[src/rtl/stopwatch_pkg.sv]
// Shared types, field limits and count-increment helpers for the stopwatch sequencer.
package stopwatch_pkg;

  typedef enum logic [1:0] {
    IDLE   = 2'd0,
    RUN    = 2'd1,
    LAP    = 2'd2,
    PAUSED = 2'd3
  } sw_state_e;

  localparam int MIN_W = 6;
  localparam int SEC_W = 6;
  localparam int MS_W  = 10;

  localparam logic [MS_W-1:0]  MS_MAX  = 10'd999;
  localparam logic [SEC_W-1:0] SEC_MAX = 6'd59;

  typedef struct packed {
    logic [MIN_W-1:0] min;
    logic [SEC_W-1:0] sec;
    logic [MS_W-1:0]  ms;
  } sw_count_t;

  localparam sw_count_t COUNT_ZERO = {6'd0, 6'd0, 10'd0};

  // Advance a min:sec:ms count by one millisecond, rolling minutes over after max_min.
  function automatic sw_count_t count_inc(input sw_count_t c, input logic [MIN_W-1:0] max_min);
    sw_count_t n;
    n = c;
    if (c.ms == MS_MAX) begin
      n.ms = 10'd0;
      if (c.sec == SEC_MAX) begin
        n.sec = 6'd0;
        if (c.min == max_min) begin
          n.min = 6'd0;
        end else begin
          n.min = c.min + 6'd1;
        end
      end else begin
        n.sec = c.sec + 6'd1;
      end
    end else begin
      n.ms = c.ms + 10'd1;
    end
    return n;
  endfunction

  function automatic logic count_at_max(input sw_count_t c, input logic [MIN_W-1:0] max_min);
    return (c.ms == MS_MAX) && (c.sec == SEC_MAX) && (c.min == max_min);
  endfunction

endpackage

[src/rtl/stopwatch_ctrl_if.sv]
// Button-pulse and display bundle between the debouncers, the stopwatch and the display mux.
interface stopwatch_ctrl_if;
  import stopwatch_pkg::*;

  logic             start_stop_p;
  logic             lap_p;
  logic             clear_p;
  logic [MIN_W-1:0] disp_min;
  logic [SEC_W-1:0] disp_sec;
  logic [MS_W-1:0]  disp_ms;
  logic             running;
  logic             lap_active;
  logic             wrap_p;

  modport master (
    output start_stop_p, lap_p, clear_p,
    input  disp_min, disp_sec, disp_ms, running, lap_active, wrap_p
  );

  modport slave (
    input  start_stop_p, lap_p, clear_p,
    output disp_min, disp_sec, disp_ms, running, lap_active, wrap_p
  );

endinterface

[src/rtl/stopwatch_ctrl_ms_tick_gen.sv]
// Millisecond prescaler: counts clk_27Mhz cycles while enabled and flags the last cycle of each ms.
module ms_tick_gen #(
  parameter int DIV = 27_000
) (
  input  logic clk_27Mhz,
  input  logic rst_n,
  input  logic en,
  input  logic zero,
  output logic tick
);

  localparam int               CNT_W = $clog2(DIV);
  localparam logic [CNT_W-1:0] LAST  = CNT_W'(DIV - 1);

  logic [CNT_W-1:0] presc_r;

  assign tick = en && (presc_r == LAST);

  // Prescaler holds its phase while disabled so a resumed run loses no partial millisecond.
  always_ff @(posedge clk_27Mhz or negedge rst_n) begin
    if (!rst_n) begin
      presc_r <= {CNT_W{1'b0}};
    end else if (zero) begin
      presc_r <= {CNT_W{1'b0}};
    end else if (tick) begin
      presc_r <= {CNT_W{1'b0}};
    end else if (en) begin
      presc_r <= presc_r + CNT_W'(1);
    end else begin
      presc_r <= presc_r;
    end
  end

endmodule

[src/rtl/stopwatch_ctrl.sv]
// Stopwatch sequencer: run/pause/lap/clear control over a min:sec:ms count driven by a 1 ms tick.
module stopwatch_ctrl
  import stopwatch_pkg::*;
#(
  parameter int DIV     = 27_000,
  parameter int MAX_MIN = 59
) (
  input  logic              clk_27Mhz,
  input  logic              rst_n,
  stopwatch_ctrl_if.slave   sw
);

  localparam logic [MIN_W-1:0] MAX_MIN_C = MIN_W'(MAX_MIN);

  sw_state_e state_r, state_s;
  sw_count_t live_r, live_s;
  sw_count_t held_r, held_s;
  sw_count_t disp_r, disp_s;
  logic      running_r, running_s;
  logic      lap_active_r, lap_active_s;
  logic      wrap_r, wrap_s;
  logic      presc_en_s, presc_zero_s, tick_s;

  ms_tick_gen #(.DIV(DIV)) u_ms_tick_gen (
    .clk_27Mhz (clk_27Mhz),
    .rst_n     (rst_n),
    .en        (presc_en_s),
    .zero      (presc_zero_s),
    .tick      (tick_s)
  );

  // State register.
  always_ff @(posedge clk_27Mhz or negedge rst_n) begin
    if (!rst_n) begin
      state_r <= IDLE;
    end else begin
      state_r <= state_s;
    end
  end

  // Next state: clear outranks start/stop, which outranks lap; events invalid in a state fall through.
  always_comb begin
    state_s = state_r;
    case (state_r)
      IDLE: begin
        if (sw.start_stop_p) state_s = RUN;
        else                 state_s = IDLE;
      end
      RUN: begin
        if (sw.start_stop_p) state_s = PAUSED;
        else if (sw.lap_p)   state_s = LAP;
        else                 state_s = RUN;
      end
      LAP: begin
        if (sw.start_stop_p) state_s = PAUSED;
        else if (sw.lap_p)   state_s = RUN;
        else                 state_s = LAP;
      end
      PAUSED: begin
        if (sw.clear_p)           state_s = IDLE;
        else if (sw.start_stop_p) state_s = RUN;
        else                      state_s = PAUSED;
      end
      default: state_s = IDLE;
    endcase
  end

  // Datapath and output next values; the lap snapshot takes the pre-tick live count.
  always_comb begin
    presc_en_s   = (state_r == RUN) || (state_r == LAP);
    presc_zero_s = ((state_r == IDLE) && sw.start_stop_p) || ((state_r == PAUSED) && sw.clear_p);

    if ((state_r == PAUSED) && (state_s == IDLE)) begin
      live_s = COUNT_ZERO;
    end else if (tick_s) begin
      live_s = count_inc(live_r, MAX_MIN_C);
    end else begin
      live_s = live_r;
    end

    if ((state_r == RUN) && (state_s == LAP)) begin
      held_s = live_r;
    end else begin
      held_s = held_r;
    end

    if (state_s == LAP) begin
      disp_s = held_s;
    end else begin
      disp_s = live_s;
    end

    wrap_s       = tick_s && count_at_max(live_r, MAX_MIN_C);
    running_s    = (state_s == RUN) || (state_s == LAP);
    lap_active_s = (state_s == LAP);
  end

  // Count and output registers.
  always_ff @(posedge clk_27Mhz or negedge rst_n) begin
    if (!rst_n) begin
      live_r       <= COUNT_ZERO;
      held_r       <= COUNT_ZERO;
      disp_r       <= COUNT_ZERO;
      running_r    <= 1'b0;
      lap_active_r <= 1'b0;
      wrap_r       <= 1'b0;
    end else begin
      live_r       <= live_s;
      held_r       <= held_s;
      disp_r       <= disp_s;
      running_r    <= running_s;
      lap_active_r <= lap_active_s;
      wrap_r       <= wrap_s;
    end
  end

  assign sw.disp_min   = disp_r.min;
  assign sw.disp_sec   = disp_r.sec;
  assign sw.disp_ms    = disp_r.ms;
  assign sw.running    = running_r;
  assign sw.lap_active = lap_active_r;
  assign sw.wrap_p     = wrap_r;

endmodule

[src/flat_wrapper.sv]
// flat-port wrapper written by rule: the top's interface ports become plain ports
module stopwatch_ctrl_flat import stopwatch_pkg::*;
#(
  parameter int DIV     = 27_000,
  parameter int MAX_MIN = 59
)
  (clk_27Mhz, rst_n, sw_start_stop_p, sw_lap_p, sw_clear_p, sw_disp_min, sw_disp_sec, sw_disp_ms, sw_running, sw_lap_active, sw_wrap_p);
  stopwatch_ctrl_if sw_i ();
  input  logic clk_27Mhz;
  input  logic rst_n;
  input wire logic [$bits(sw_i.start_stop_p)-1:0] sw_start_stop_p;
  input wire logic [$bits(sw_i.lap_p)-1:0] sw_lap_p;
  input wire logic [$bits(sw_i.clear_p)-1:0] sw_clear_p;
  output wire logic [$bits(sw_i.disp_min)-1:0] sw_disp_min;
  output wire logic [$bits(sw_i.disp_sec)-1:0] sw_disp_sec;
  output wire logic [$bits(sw_i.disp_ms)-1:0] sw_disp_ms;
  output wire logic [$bits(sw_i.running)-1:0] sw_running;
  output wire logic [$bits(sw_i.lap_active)-1:0] sw_lap_active;
  output wire logic [$bits(sw_i.wrap_p)-1:0] sw_wrap_p;
  assign sw_i.start_stop_p = sw_start_stop_p;
  assign sw_i.lap_p = sw_lap_p;
  assign sw_i.clear_p = sw_clear_p;
  assign sw_disp_min = sw_i.disp_min;
  assign sw_disp_sec = sw_i.disp_sec;
  assign sw_disp_ms = sw_i.disp_ms;
  assign sw_running = sw_i.running;
  assign sw_lap_active = sw_i.lap_active;
  assign sw_wrap_p = sw_i.wrap_p;
  stopwatch_ctrl #(.DIV(DIV), .MAX_MIN(MAX_MIN)) u_core (.clk_27Mhz(clk_27Mhz), .rst_n(rst_n), .sw(sw_i));
endmodule
[config.mk]
export PLATFORM = ihp-sg13g2
export DESIGN_NAME = stopwatch_ctrl_flat
export DESIGN_NICKNAME = d
export VERILOG_FILES = /design/src/rtl/stopwatch_pkg.sv /design/src/rtl/stopwatch_ctrl_if.sv /design/src/rtl/stopwatch_ctrl_ms_tick_gen.sv /design/src/rtl/stopwatch_ctrl.sv /design/src/flat_wrapper.sv
export SDC_FILE = /design/constraint.sdc
export NUM_CORES = 1
export LEC_CHECK = 0
export BUFFER_PORTS_ARGS = -buffer_cell sg13g2_buf_2
export CORE_ASPECT_RATIO = 0.7
export CORE_UTILIZATION = 30
export CTS_CLUSTER_DIAMETER = 50
export DETAILED_ROUTE_END_ITERATION = 8
export PLACE_DENSITY_LB_ADDON = 0.3
export RECOVER_POWER = 25
export SYNTH_ARGS = -nofsm -noshare
export SYNTH_HDL_FRONTEND = slang
export SYNTH_HIERARCHICAL = 1
export SYNTH_SLANG_ARGS = --single-unit
[constraint.sdc]
create_clock -name clk_27Mhz -period 2.5 [get_ports clk_27Mhz]
set_input_delay 0.25 -clock clk_27Mhz [delete_from_list [all_inputs] [get_ports clk_27Mhz]]
set_output_delay 0.25 -clock clk_27Mhz [all_outputs]
set_load 0.02 [all_outputs]
Yosys cells after proc, flatten, opt, wreduce, memory -nomap -nowiden
Index checks and enable logic that the tools add are counted.

storage, ports and cells
  bits in registers = 86
  output and inout bits = 25
  word-level logic and storage cells = 61

cells by class
  add/sub/neg operators = 4
  equality and inequality tests = 9
  mux-type cells = 20
  reduce and logical (&&, ||, !) cells = 14

operators by type and width
  kind                                                  number
  2-to-1 mux 22 bit                                     4
  2-to-1 mux 15 bit                                     3
  2-to-1 mux 6 bit                                      3
  adder 15 x 1 -> 15 bit (second input constant)        1
  equality test 15 bit (second input constant)          1
  adder 6 x 1 -> 6 bit (second input constant)          2
  equality test 6 bit (second input constant)           2
  2-to-1 mux 12 bit                                     1
  2-to-1 mux 2 bit                                      6
  adder 10 x 1 -> 10 bit (second input constant)        1
  equality test 10 bit (second input constant)          1
  2-to-1 mux 10 bit                                     1
  logical AND 1 bit                                     8
  case mux 2 bit (4 select lines)                       1
  equality test 2 bit (second input constant)           3
  equality test 2 x 1 -> 1 bit (second input constant)  2
  logical NOT 2 bit                                     2
  logical OR 1 bit                                      3
  nonzero test 3 bit                                    1
  2-to-1 mux 1 bit                                      1

Depth between registers and ports, before layout
Gate-level depths: netlist of run 1.

  depth after elaboration = 7
  gate-level depth with buffers = 10
  depth with buffers taken out = 8

Cells and area by module
Netlist of run 1, hierarchy kept.

modules (own cells, without submodules)
  module          instances  sequential area each (um2)  area each (um2)  cells an instance
  stopwatch_ctrl  1          3478.2                      5851.4           282
  ms_tick_gen     1          734.8                       1505.9           90

Least setup slack after synthesis of run 1
No wires, ideal clock.

  kind = flip-flop to flip-flop
  start = register u_core.state_r[0]
  end = register u_core.disp_r, in the netlist u_core/sw.disp_min[2]
  required time = 2.381 ns
  library setup time = 0.119 ns
  path buffers = 2
  arrival = 1.756 ns
  path slack = 0.625 ns
  stages on the path, launching flop included = 11
  clock period less this slack = 1.875 ns
  cell sequence = dfrbpq_1 > xor2_1 > buf_8 > nand2b_1 > nor4_1 > and4_1 > nand3_1 > buf_2 > nor4_2 > mux2_1 > a21o_1

RTL lines
  element                   RTL line               text
  start: declaration        stopwatch_ctrl.sv:15   sw_state_e state_r, state_s;
  start signal: assignment  stopwatch_ctrl.sv:37   state_r <= state_s;
  end signal: assignment    stopwatch_ctrl.sv:110  disp_r <= disp_s;
  end: declaration          stopwatch_ctrl.sv:18   sw_count_t disp_r, disp_s;

==> results.cfg, run 1 <==
[sta]
fmax_mhz = 497
finalCritPeriodShare_pct = 80.4
drv_fanout = 1
rsz0062_at_grt = no
finClkSkew_ns = 0.00792
period_needed_ns = 2.01
worst_pin_slew_ns = 0.494
report.final.hold_viol_count = 0
slew_viol_final = 0
setup_viol = 0
max-slew-margin-rel_pct = 80.3
tns_ns = 0
fin_ws_ns = 0.489

[place]
dp_hpwl_um = 8970
io_buffers = 29
dpl_worst_slack_ns = 0.518
gp_congestion = 0.458
placed_area_um2 = 7620
dp_cells = 410

[detailed_routing]
postRouteAntennaNets = 0
drt-metal2-wl_um = 6090
totalWireLength_um = 12300
metal3_length_um = 6180
drcViolationCount = 0
route.metal4.wl_um = 65
drt-pass1-iter-count = 4
vias = 2819
drt_iter0_drc = 107
wire_per_inst_um = 28.2
post_drt_via_cell_ratio = 6.45

[die]
rows = 34
die_area_um2 = 36900
initial_utilization_pct = 30.7
num_tap_cells = 0
core_um2 = 24000
die-width_um = 222
pin_count = 30
die_y_um = 166

[worst_setup_path]
required_ns = 2.67
end_kind = register
cp_slowest_cell = nor4_1
rr_worst_depth = 8
slowest_delay_ns = 0.31
cp.arrival_ns = 2.19
criticalPathCategory = register to register
cp_cell_sequence = nor2b_1 -> nand4_1 -> nor4_1 -> and4_1 -> nand3_1 -> nor4_2 -> mux2_1 -> a21o_1
crit_path_start_kind = register
crit_fanout = 7

[global_route]
globalRouteTotalUtil_pct = 4.60
grt-ovfl-total = 0
grt_pass1_wl_um = 19500
antenna_found_initial = 0
grt_max_degree = 17
grt_pass1_vias = 2991

[clocking]
htree_num_levels = 4
cts.sinks = 86
cts_buffers = 17
clockBufferDepth = 2
clk_latency_ns = 0.30
cts_tree = built
cts_resized = 0
cts_hold_buf = 0
post_cts.repair.setup_buffers = 0
root_buffer = buf_8
cts.clk_slew.worst_paths_ns = 0.03

[layout]
fillers = 1499
insertedDiodeCount = 0
drive_above_1_share_pct = 12.4
nets = 434
final_cells = 437
layout_common_cells = dfrbpq_1, nor2_1, mux2_1
area_growth_pct = 14.5
fin_area_um2 = 8420
layout_commonest_cell = dfrbpq_1

[power]
power.density_nw_per_um2 = 453
leakage_nw = 1020
peakVddDrop_mv = 4.08

[logic_synthesis]
synth_nets = 377
syn_inst = 372
ys_seq_area_share_pct = 57.3
netlist-cell-type-count = 35
netlist_area_um2 = 7360
yosys_most_used_dff = dfrbpq_1
yosysWarningCount = 5
ys_seq_elements = 86
avgSynthCellArea_um2 = 19.8

[run]
cap_viol_max_count = 0

[outcome]
status = complete, but fails checks
violations = max-fanout violations

[min_path]
hold_class = input pin to register
hold_path_depth = 2
## Yosys cell counts (4+ instances only)
cell / number / share of area [%]
dfrbpq_1: 86 / 57
and4_1: 4 / 0.79
o21ai_1: 14 / 1.7
nand2b_1: 6 / 0.74
nand4_1: 12 / 1.8
inv_1: 10 / 0.74
and2_1: 10 / 1.2
nand2_1: 25 / 2.5
nand3_1: 22 / 2.7
a22oi_1: 4 / 0.59
nor2b_1: 5 / 0.62
mux2_1: 38 / 9.4
xnor2_1: 13 / 2.6
nor2_1: 43 / 4.2
nor4_1: 5 / 0.74
buf_1: 5 / 0.49
and3_1: 4 / 0.69
xor2_1: 14 / 2.8
nor3_1: 10 / 1.2
buf_2: 6 / 0.74
a21o_1: 4 / 0.69
a21oi_1: 9 / 1.1
## area by class of cell
type / instances / area [um^2] / share of cell area, %
Clock buffer: 17 / 749 / 8.90
Inverter: 10 / 54.4 / 0.646
Clock inverter: 10 / 54.4 / 0.646
Multi-Input combinational cell: 260 / 2910 / 34.5
Timing Repair Buffer: 54 / 443 / 5.26
Sequential cell: 86 / 4210 / 50.0
## sequential cells by signal, summed over array words and instances (netlist names)
signal and flops:
u_core/live_r 22, u_core/sw.lap_active 1, u_core/u_ms_tick_gen/presc_r 15, u_core/sw.disp_sec 6, u_core/held_r 22, u_core/sw.wrap_p 1
u_core/sw.disp_ms 10, u_core/sw.disp_min 6, u_core/sw.running 1, u_core/state_r 2
## per-layer routing
metal   GRT usage [%]  share of wire (%)
Metal5              0                  0
Metal2           9.88                 49
Metal3           8.57                 50
Metal4              0               0.53
## power by group
group | switching, mW | internal [mW]
Clock | 0.437 | 0.969
Sequential | 0.0415 | 1.97
Combinational | 0.244 | 0.150
## worst paths after layout
kind | from | end | slack, ns
max in group asynchronous | rst_n | u_core/sw.disp_ms[5] | 1.69
hold reg to reg | u_core/held_r[8] | u_core/held_r[8] | 0.32
setup / recovery | u_core/u_ms_tick_gen/presc_r[11] | u_core/sw.disp_min[2] | 0.49
hold / removal | sw_start_stop_p | u_core/state_r[1] | 0.19
setup reg to reg | u_core/u_ms_tick_gen/presc_r[11] | u_core/sw.disp_min[2] | 0.49
min in group asynchronous | rst_n | u_core/live_r[1] | 0.26
## critical path: cells and delay by family (launching register included)
family          cells  cell delay, ns
compound gates      1            0.12
simple gates        6            1.36
mux                 1            0.22
flops               1            0.20
## cells by family (layout without fill, tap and decap cells)
logic type | Yosys count | in the layout | synth area share (%)
buffers and inverters | 26 | 91 | 3.21
XOR/XNOR | 27 | 27 | 5.33
AND/OR/NAND/NOR | 161 | 161 | 20.1
AO/OA/AOI/OAI | 34 | 34 | 4.71
flip-flops | 86 | 86 | 57.3
multiplexers | 38 | 38 | 9.37
## per-stage QoR
step	util (%)	hold WS (ns)	total power [mW]
after floorplan	-	0.291	2.33
after global placement	31.8	0.311	2.42
after detailed placement	31.8	0.312	2.43
after CTS	35.1	0.174	3.85
after global routing	35.1	0.181	3.95
final	35.1	0.191	3.81
No activity file was read; power rests on OpenSTA's default activity.
==> run 2, diff against run 1 <==
==> constraint.sdc (replaced) <==
create_clock -name clk_27Mhz -period 1.7 [get_ports clk_27Mhz]
set_input_delay 0.17 -clock clk_27Mhz [delete_from_list [all_inputs] [get_ports clk_27Mhz]]
set_output_delay 0.17 -clock clk_27Mhz [all_outputs]
set_load 0.02 [all_outputs]
==> run 2 against run 1 <==
Against the previous run: the flow still finishes with violations (max-fanout violations); non-clock buffer count grew 26; clock power grew 50%; global-route usage grew 0.083 points; worst setup slack lost 0.43 ns; maximum frequency grew 23%; via count grew 2.9%; register-to-register slack lost 0.43 ns; largest cell class unchanged; die area is the same; final cell count grew 7.1%; routed wire length grew 0.23%.
==> results.cfg, run 2 (same netlist as run 1, synthesis figures left out) <==
[outcome]
status = complete, but fails checks
violations = max-fanout violations

[layout]
layout_commonest_cell = dfrbpq_1
insertedDiodeCount = 0
area_growth_pct = 18.4
final_cells = 468
drive_above_1_share_pct = 14.3
reg_top3 = u_core/held_r (22), u_core/live_r (22), u_core/u_ms_tick_gen/presc_r (15)
nets = 460
layout_common_cells = dfrbpq_1, buf_1, nor2_1
fillers = 1506
fin_util_pct = 36.3

[detailed_routing]
post_drt_via_cell_ratio = 6.20
wire_per_inst_um = 26.4
drcViolationCount = 0
totalWireLength_um = 12400
postRouteAntennaNets = 0
drt-pass1-iter-count = 4
vias = 2902
drt_iter0_drc = 99

[power]
p_comb_share_pct = 11.2
swShare_pct = 19.0
intPower_mw = 4.60
power.share.clock_pct = 37.1
seqPwrFrac_pct = 51.6
power.density_nw_per_um2 = 652
switching_power_mw = 1.08
leakage_nw = 1000
peakVddDrop_mv = 8.65

[clocking]
htree_num_levels = 4
cts_tree = built
clockBufferDepth = 2
cts.clk_slew.worst_paths_ns = 0.03
cts.sinks = 86
root_buffer = buf_8
cts_hold_buf = 0
cts_buffers = 17
clk_latency_ns = 0.30

[worst_setup_path]
cp.arrival_ns = 1.81
reg2reg_slack_ns = 0.06
crit_fanout = 6
required_ns = 1.87
criticalPathCategory = register to register
cp_slowest_cell = mux2_1
critPathCapture = u_core/sw.disp_min[2]
slowest_delay_ns = 0.22
crit_path_start_kind = register
timing.rr.end = u_core/sw.disp_min[2]
cp_cell_sequence = nand3_1 -> or2_1 -> nor4_2 -> and4_1 -> nand3_1 -> buf_4 -> nor4_2 -> mux2_1 -> a21o_1
startpoint = u_core/u_ms_tick_gen/presc_r[5]
rr_worst_depth = 9
r2r-start = u_core/u_ms_tick_gen/presc_r[5]
end_kind = register

[die]
core_um2 = 24000
die-width_um = 222
initial_utilization_pct = 30.7
die_y_um = 166
pin_count = 30
die_area_um2 = 36900
rows = 34
num_tap_cells = 0

[sta]
max-slew-margin-rel_pct = 82.4
report.final.hold_viol_count = 0
finalCritPeriodShare_pct = 96.4
slew_viol_final = 0
setup_viol = 0
drv_fanout = 1
fmax_mhz = 610
finClkSkew_ns = 0.00987
period_needed_ns = 1.64
worst_pin_slew_ns = 0.442
rsz0062_at_grt = yes

[global_route]
globalRouteTotalUtil_pct = 4.68
grt_pass1_vias = 3146
grt_max_degree = 17
grt_pass1_wl_um = 19800
grt-ovfl-total = 0
antenna_found_initial = 0

[place]
gp_congestion = 0.464
dp_hpwl_um = 9020
dp_cells = 426
io_buffers = 29

[run]
cap_viol_max_count = 0

[min_path]
hold_path_depth = 2
hold_class = input pin to register
## run 2: cell count changes in the layout (fill, tap and decap cells not counted), moves of 2 or more
cell	change
dfrbpq_1	-2
buf_2	+3
dfrbpq_2	+2
nor2_2	+3
buf_1	+26
nor2_1	-3
## run 2: per-layer routing
metal / up-vias / wire, um / GRT usage [%]
Metal1: 1537 / - / -
Metal2: 1330 / 6010 / 10.0
Metal3: 33 / 6230 / 8.76
Metal4: 2 / 107 / 0
Metal5: - / 3 / 0
## run 2: worst min-delay path by stage
stage               slack, ns                end         startpoint
floorplan                0.27   u_core/held_r[0]              rst_n
global placement         0.31  u_core/held_r[16]  u_core/held_r[16]
detailed placement       0.31  u_core/held_r[18]  u_core/held_r[18]
CTS                      0.10  u_core/state_r[1]    sw_start_stop_p
global route             0.10  u_core/state_r[1]    sw_start_stop_p
finish                   0.11  u_core/state_r[1]    sw_start_stop_p
## run 2: through the flow
stage                     power, mW  worst slack (ns)  hold slack, ns  cell area [um^2]  TNS (ns)
after floorplan                3.43            0.0121           0.267              7370         0
after global placement         3.60            0.0503           0.310              7760         0
after detailed placement       3.61           0.00144           0.312              7760         0
after CTS                      5.74            0.0127           0.101              8600         0
after global routing           5.89            -0.108           0.105              8710    -0.973
final                          5.68            0.0612           0.105              8710         0
## run 2: what timing repair did
item,in CTS,in global routing
pin swaps,0,6
setup endpoints to repair,1,19
resized for setup,1,8
setup buffers,0,10
## run 2: layout make-up
type	instances	area, um^2	area share (%)
multi-input combinational	260	2940	33.7
clock buffer	22	786	9.02
inverter	10	54.4	0.625
sequential	86	4220	48.4
clock inverter	10	54.4	0.625
timing repair buffer	80	660	7.58
## run 2: worst max-delay path: cells and delay by family (launching register included)
| family | cells | cell delay [ns] |
|---|---|---|
| flops | 1 | 0.18 |
| simple gates | 6 | 0.88 |
| mux | 1 | 0.22 |
| compound gates | 1 | 0.12 |
| buf+inv | 1 | 0.11 |
## run 2: power groups by stage
| stage | clock, mW | combinational (mW) | sequential (mW) |
|---|---|---|---|
| 5_1_grt | 2.23 | 0.719 | 2.94 |
| 3_3_place_gp | 0 | 0.640 | 2.96 |
| 6_report | 2.11 | 0.638 | 2.93 |
| 2_1_floorplan | 0 | 0.437 | 2.99 |
| 3_5_place_dp | 0 | 0.648 | 2.96 |
| 4_1_cts | 2.15 | 0.649 | 2.93 |
